## src/rtl/sram_burst_master.sv

```systemverilog
// Burst read/write requester for the io_sram word port, with a 2-entry read return buffer.
// Define SRAM_BURST_WRAP_EN for wrapping (critical-word-first) bursts; default is incrementing.
module sram_burst_master (
    input  logic        clk,
    input  logic        rst,
    input  logic        req_valid,
    output logic        req_ready,
    input  logic        req_we,
    input  logic [19:0] req_addr,
    input  logic [3:0]  req_len,
    input  logic [3:0]  req_wmask,
    input  logic        wdata_valid,
    output logic        wdata_ready,
    input  logic [31:0] wdata,
    output logic        rdata_valid,
    input  logic        rdata_ready,
    output logic [31:0] rdata,
    output logic        rdata_last,
    output logic        done,
    output logic        io_sram_en,
    output logic        io_sram_we,
    output logic [19:0] io_sram_addr,
    output logic [31:0] io_sram_din,
    output logic [3:0]  io_sram_wmask,
    input  logic [31:0] io_sram_dout
);
    typedef enum logic [2:0] {IDLE, RD, RDW, WR, TURN} state_t;

    state_t      state;
    logic [19:0] addr;
    logic [19:0] addr_nxt;
    logic [3:0]  mask;
    logic [3:0]  beats;
    logic        pend;
    logic        pend_last;
    logic [32:0] fifo_mem [2];
    logic        wr_ptr;
    logic        rd_ptr;
    logic [1:0]  buf_cnt;
    logic        pop;
    logic        issue_rd;
    logic        wr_hs;

`ifdef SRAM_BURST_WRAP_EN
    logic [3:0] len;

    // Low bits selected by len wrap within the aligned block; high bits stay fixed.
    function automatic logic [19:0] next_addr(input logic [19:0] a, input logic [3:0] l);
        return (a & ~{16'b0, l}) | ((a + 20'd1) & {16'b0, l});
    endfunction

    assign addr_nxt = next_addr(addr, len);
`else
    function automatic logic [19:0] next_addr(input logic [19:0] a);
        return a + 20'd1;
    endfunction

    assign addr_nxt = next_addr(addr);
`endif

    assign pop         = rdata_valid & rdata_ready;
    // Never let buffered + in-flight reads exceed the two buffer slots.
    assign issue_rd    = (state == RD) && (({1'b0, buf_cnt} + {2'b0, pend}) < (3'd2 + {2'b0, pop}));
    assign wr_hs       = (state == WR) && wdata_valid;
    assign wdata_ready = (state == WR);

    assign io_sram_en    = issue_rd | wr_hs;
    assign io_sram_we    = wr_hs;
    assign io_sram_addr  = io_sram_en ? addr : 20'd0;
    assign io_sram_din   = wr_hs ? wdata : 32'd0;
    assign io_sram_wmask = wr_hs ? mask : 4'd0;

    // RDW lasts exactly the cycle whose closing edge captures the final beat.
    assign done = (state == TURN) || (state == RDW);

    assign rdata_valid = (buf_cnt != 2'd0);
    assign rdata       = rdata_valid ? fifo_mem[rd_ptr][31:0] : 32'd0;
    assign rdata_last  = rdata_valid & fifo_mem[rd_ptr][32];

    always_ff @(posedge clk or posedge rst) begin
        if (rst) begin
            state     <= IDLE;
            req_ready <= 1'b0;
            addr      <= 20'd0;
            mask      <= 4'd0;
            beats     <= 4'd0;
            pend      <= 1'b0;
            pend_last <= 1'b0;
`ifdef SRAM_BURST_WRAP_EN
            len       <= 4'd0;
`endif
        end else begin
            pend      <= issue_rd;
            pend_last <= issue_rd && (beats == 4'd0);
            case (state)
                IDLE: begin
                    if (req_valid && req_ready) begin
                        addr      <= req_addr;
                        mask      <= req_wmask;
                        beats     <= req_len;
`ifdef SRAM_BURST_WRAP_EN
                        len       <= req_len;
`endif
                        req_ready <= 1'b0;
                        state     <= req_we ? WR : RD;
                    end else begin
                        req_ready <= 1'b1;
                    end
                end
                RD: begin
                    if (issue_rd) begin
                        addr <= addr_nxt;
                        if (beats == 4'd0) state <= RDW;
                        else beats <= beats - 4'd1;
                    end
                end
                WR: begin
                    if (wr_hs) begin
                        addr <= addr_nxt;
                        if (beats == 4'd0) state <= TURN;
                        else beats <= beats - 4'd1;
                    end
                end
                RDW, TURN: begin
                    state     <= IDLE;
                    req_ready <= 1'b1;
                end
                default: state <= IDLE;
            endcase
        end
    end

    // Return buffer: SRAM data is captured one cycle after its read beat was issued.
    always_ff @(posedge clk or posedge rst) begin
        if (rst) begin
            wr_ptr  <= 1'b0;
            rd_ptr  <= 1'b0;
            buf_cnt <= 2'd0;
        end else begin
            if (pend) wr_ptr <= ~wr_ptr;
            if (pop) rd_ptr <= ~rd_ptr;
            buf_cnt <= buf_cnt + {1'b0, pend} - {1'b0, pop};
        end
    end

    always_ff @(posedge clk) begin
        if (pend) fifo_mem[wr_ptr] <= {pend_last, io_sram_dout};
    end
endmodule

```

## config.mk

```make
export PLATFORM = asap7
export DESIGN_NAME = sram_burst_master
export DESIGN_NICKNAME = d
export VERILOG_FILES = /design/src/rtl/sram_burst_master.sv
export SDC_FILE = /design/constraint.sdc
export NUM_CORES = 1
export LEC_CHECK = 0
export BUFFER_PORTS_ARGS = -buffer_cell BUFx3_ASAP7_75t_R
export CORE_MARGIN = 2
export CORE_UTILIZATION = 40
export CORNER = TC
export DETAILED_ROUTE_END_ITERATION = 6
export PLACE_DENSITY_LB_ADDON = 0.2
export SETUP_SLACK_MARGIN = 30.0
export SLEW_MARGIN = 25
export SYNTH_ARGS = -nofsm -noshare
export SYNTH_HDL_FRONTEND = slang
export SYNTH_SLANG_ARGS = --single-unit
```

## constraint.sdc

```tcl
# times in ps, capacitances in fF
create_clock -name clk -period 735 [get_ports clk]
set_input_delay 147 -clock clk [delete_from_list [all_inputs] [get_ports clk]]
set_output_delay 147 -clock clk [all_outputs]
set_load 1 [all_outputs]
```

# Yosys cells after proc, flatten, opt, wreduce, memory -nomap -nowiden
# Memory sizes are Yosys's and may differ from the RTL's.
# Index checks and enable logic that the tools add are counted.
# W data, S select, Z words.
# word_totals
register_bits	38
latchBits	0
mem_bits_rw	66
mem_bits_ro	0
input_bits	98
output_inout_bits	95
n_memories	1
# mem_list
name	words	width	read_ports	rd_clocked_by_memory_dff	wr	line_no	text
fifo_mem	2	33	1	0	1	36	logic [32:0] fifo_mem [2];
# classes
n_addsub	6
multipliers	0
div	0
order_cmp	1
eq_ne	9
shift	0
n_mux	24
bitwise	5
n_reduce_logical	14
# ops
op	n
$mux W20	4
$mux W32	2
$pmux W20 S3	1
$add A20 B1 Y20 const B	1
$mux W4	5
$mux W3	5
$pmux W4 S3	1
$pmux W3 S3	1
$eq A3 B2 Y1 const B	2
$ne A2 B1 Y1 const B	3
$reduce_and A5 Y1	1
$logic_and A1 B1 Y1	4
$logic_not A4 Y1	1
$ne A2 B2 Y1 const B	2
$reduce_and A4 Y1	1
$reduce_bool A2 Y1	2
$sub A4 B1 Y4 const B	1
$add A2 B1 Y3	1
$add A2 B1 Y3 const A	1
$eq A3 B1 Y1 const B	1
$eq A3 B3 Y1 const B	1
$logic_not A3 Y1	1
$lt A3 B3 Y1	1
$mux W1	3
11 further kinds	13

# Depth between registers and ports, before layout
# logic_depth
depth_word	7
depth_mapped	9

# Worst setup path after synthesis
# No wires, ideal clock.
# synth_timing
path_kind	input port to output port
start	in wdata_valid
end	out io_sram_addr[0]
arrival_ps	304.4
slack_ps	283.6
cell_stages	5
cell_sequence	BUFx2 INVx1 OA31x2 AOI211x1 AND3x2
# synth_between
elab_chain_cells	3
# synth_lines
element	line_no	text
start, declared	12	input logic wdata_valid,
$logic_and A1 B1 Y1	64	assign wr_hs = (state == WR) && wdata_valid;
$or A1 B1 Y1	67	assign io_sram_en = issue_rd | wr_hs;
$mux W20	69	assign io_sram_addr = io_sram_en ? addr : 20'd0;
end, declared	22	output logic [19:0] io_sram_addr,
# Every way passes these cells.

# Final worst setup path
# layout_timing
start	reg state[2]
end	out io_sram_addr[14]
# layout_between
elab_chain_cells	4
# layout_lines
element	line_no	text
start, declared	29	state_t state;
start signal, assigned	105	state <= req_we ? WR : RD;
$eq A3 B1 Y1 / $eq A3 B2 Y1 (equally long branches)	63, 64	
$logic_and A1 B1 Y1 (on tied branches)	63, 64	
$or A1 B1 Y1 (*)	67	
$mux W20 (*)	69	
# Every way passes the cells marked *; elsewhere a longest branch is shown, timed or not.

==> reports/results.txt <==
Clock Path Buffers = 2
largest net degree at the start of global routing = 68
library cells used by synthesis = 37
Crit. Startpoint = state[2]$_DFFE_PP0P_
startpoint types = flop
io pins = 193
Synth Register Bits = 104
Worst-Skew Late Latency = 69 ps
postcts setup bufs = 0
Max Clock Skew = 6.017 ps
post-route insts no fill = 948
Critical Path, Cell by Cell = INVx1 -> OR3x1 -> INVx2 -> NAND2x1 -> INVx3 -> NOR2x1 -> NOR2x1 -> BUFx3
Hold WC Path Type = reg -> reg
CP Class = reg -> out
final hold slack = 66.94 ps
post-route ant nets = 0
final max-slew violation count = 0
final hold violations = 0
CTS tree = done
status = finished clean
global-route wire length before repair = 3.144 mm
vias in the first global route = 6129
maximum vdd drop = 3555 µV
CP max FO = 34
Initial Util = 40.85%
DR vias = 6374
Die ar. = 333.8 µm²
Avg Cell Area, Syn = 0.1271 µm²
Clock Sinks = 104
ant diodes = 0
Netlist Area Pre-Place = 81.44 µm²
DRT iter0 DRCs = 173
slowest stage delay, CP = 94 ps
DR vias/cell = 6.724
CP max-delay cell = NOR2x1
CP arrival = 529 ps
Critical Path RT = 588 ps
Worst Tran Pin Value = 243.4 ps
R2R depth = 6
placed insts = 930
Post-CTS Hold Fix Bufs = 0
crit path time final = 675.6 ps
Worst R2R Start = state[0]$_DFFE_PP0P_
row count = 52
P_leak = 83.55 nW
Synth Warn # = 1
Die Ht = 18.27 µm
maximum clock rate = 1.480 GHz
total gr overflow = 0
Root Buffer = BUFx4
Final Power = 0.001133 W
final core occ = 51.38%
total wire length = 2.021 mm
dpl hpwl = 1.510 mm
DRC viols = 0
fillcell total = 1097
r2r endpoint = addr[14]$_DFFE_PP0P_
worst relative slew slack = 23.93%
RSZ-0062 raised after global routing = false
kind of end point of the critical path = output port
Die W = 18.27 µm
register area share after synthesis = 41.32%
Hold Crit Start = fifo_mem[1][32]$_DFFE_PP_
CTS buffer count = 9
mean routed wirelength per cell = 2.132 µm
IO Port Bufs = 192
MaxCap Viol Count = 0
H-tree level count = 3
R2R Setup Slk = 394 ps
CORE AREA = 199.4 µm²
hold depth = 2
cell count after synthesis = 641
crit path capture = io_sram_addr[14]
power per cell area = 11060 nW/µm²
Area Growth Syn to Fin = 25.80%
# setup viols final = 0
first-pass iteration count of the detailed router = 4
share of layout cells above drive strength 1 = 34.95%
post_cts resized = 0
CP most frequent cell = NOR2x1
Final #Nets = 937
period utilization = 91.91%
gr usage total = 7.114%
gp weighted congestion = 0.5754
Final TNS setup = 0 ps
clock input transition at the sequential cells of the worst setup and hold paths = 32 ps
## metal layers
layer | wire length, µm | vias to the layer above | global-route usage [%]
M1 | - | 2508 | -
M7 | 0 | - | 0
M4 | 221 | 125 | 3.740
M3 | 933 | 386 | 13.63
M5 | 149 | 0 | 3.503
M6 | 0 | 0 | 0
M2 | 717 | 3355 | 14.11
## worst max-delay path: cells and delay by family, from the launching register on
kind	cells	cell delay, ps
AND/OR/NAND/NOR	4	221
flip-flops	1	93
buffers and inverters	4	123
## flip-flops by register name (all words and copies together) (netlist names)
signal / flops
fifo_mem: 66
beats: 4
state: 3
wr_ptr: 1
buf_cnt: 2
addr: 20
pend: 1
req_ready: 1
pend_last: 1
rd_ptr: 1
mask: 4
## report_power, final
part	internal [W]	leakage [nW]	switching, W
sequential	0.000309	21.7	0.0000821
combinational	0.000332	59.2	0.000303
clock	0.0000417	2.65	0.0000639
## how the worst min path moves through the flow
stage / slack [ps] / end
finish: 67 / fifo_mem[1][32]$_DFFE_PP_
global route: 69 / fifo_mem[0][32]$_DFFE_PP_
CTS: 67 / fifo_mem[1][32]$_DFFE_PP_
detailed placement: 68 / fifo_mem[1][32]$_DFFE_PP_
global placement: 67 / fifo_mem[1][32]$_DFFE_PP_
floorplan: 66 / fifo_mem[1][32]$_DFFE_PP_
## logic make-up after synthesis
family	after synthesis	synth area share (%)
buf+inv	120	8.790
simple gates	219	23.99
other cells	1	0.05371
xor+xnor	4	0.7877
compound gates	193	25.06
flops	104	41.32
## synth_stat cells, drive strengths merged
cell type / count / area share (%)
AND2: 8 / 0.86
AND3: 42 / 4.5
AO21: 91 / 9.8
AO211: 1 / 0.29
AO22: 17 / 2.8
AO221: 1 / 0.18
AO32: 8 / 1.1
AOI21: 4 / 0.57
AOI211: 4 / 0.86
AOI22: 2 / 0.36
BUF: 50 / 5.0
DFFASRHQN: 38 / 18
DFFHQN: 66 / 24
INV: 70 / 3.8
NAND2: 48 / 5.2
NOR2: 98 / 11
NOR3: 3 / 0.59
OA21: 23 / 2.9
OA211: 34 / 4.9
OA22: 1 / 0.18
OA31: 1 / 0.27
OAI21: 4 / 0.57
OAI22: 2 / 0.36
OR2: 3 / 0.32
OR3: 9 / 0.97
OR4: 6 / 0.75
OR5: 2 / 0.29
TIEHI: 1 / 0.054
XNOR2: 2 / 0.39
XOR2: 2 / 0.39
## per-stage QoR
step,setup WS [ps],cell area (µm²)
2_1_floorplan,283.6,83.06
3_3_place_gp,162.4,99.36
3_5_place_dp,146.1,99.36
4_1_cts,62.12,101.8
5_1_grt,33.20,102.5
6_report,59.43,102.5
## cell usage in the layout, fill, tap and decap left out, types with 16 or more instances in the layout
cell type	n
AND3x1	41
AO21x1	91
AO22x1	16
BUFx3	198
DFFASRHQNx1	38
DFFHQNx1	66
INVx1	68
NAND2x1	48
NOR2x1	98
OA211x2	34
OA21x2	23
TIEHIx1	38
## area by class of cell
| cell class | count | area [µm²] | area share (%) |
|---|---|---|---|
| Clock inverter | 6 | 1.094 | 1.067 |
| Sequential cell | 104 | 33.65 | 32.84 |
| Multi-Input combinational cell | 416 | 40.59 | 39.62 |
| Timing Repair Buffer | 200 | 17.96 | 17.53 |
| Tap cell | 104 | 3.033 | 2.960 |
| Inverter | 70 | 3.106 | 3.031 |
| Clock buffer | 10 | 1.356 | 1.323 |
| Tie cell | 38 | 1.662 | 1.622 |
Note: power is estimated with default switching activity, not from simulation.
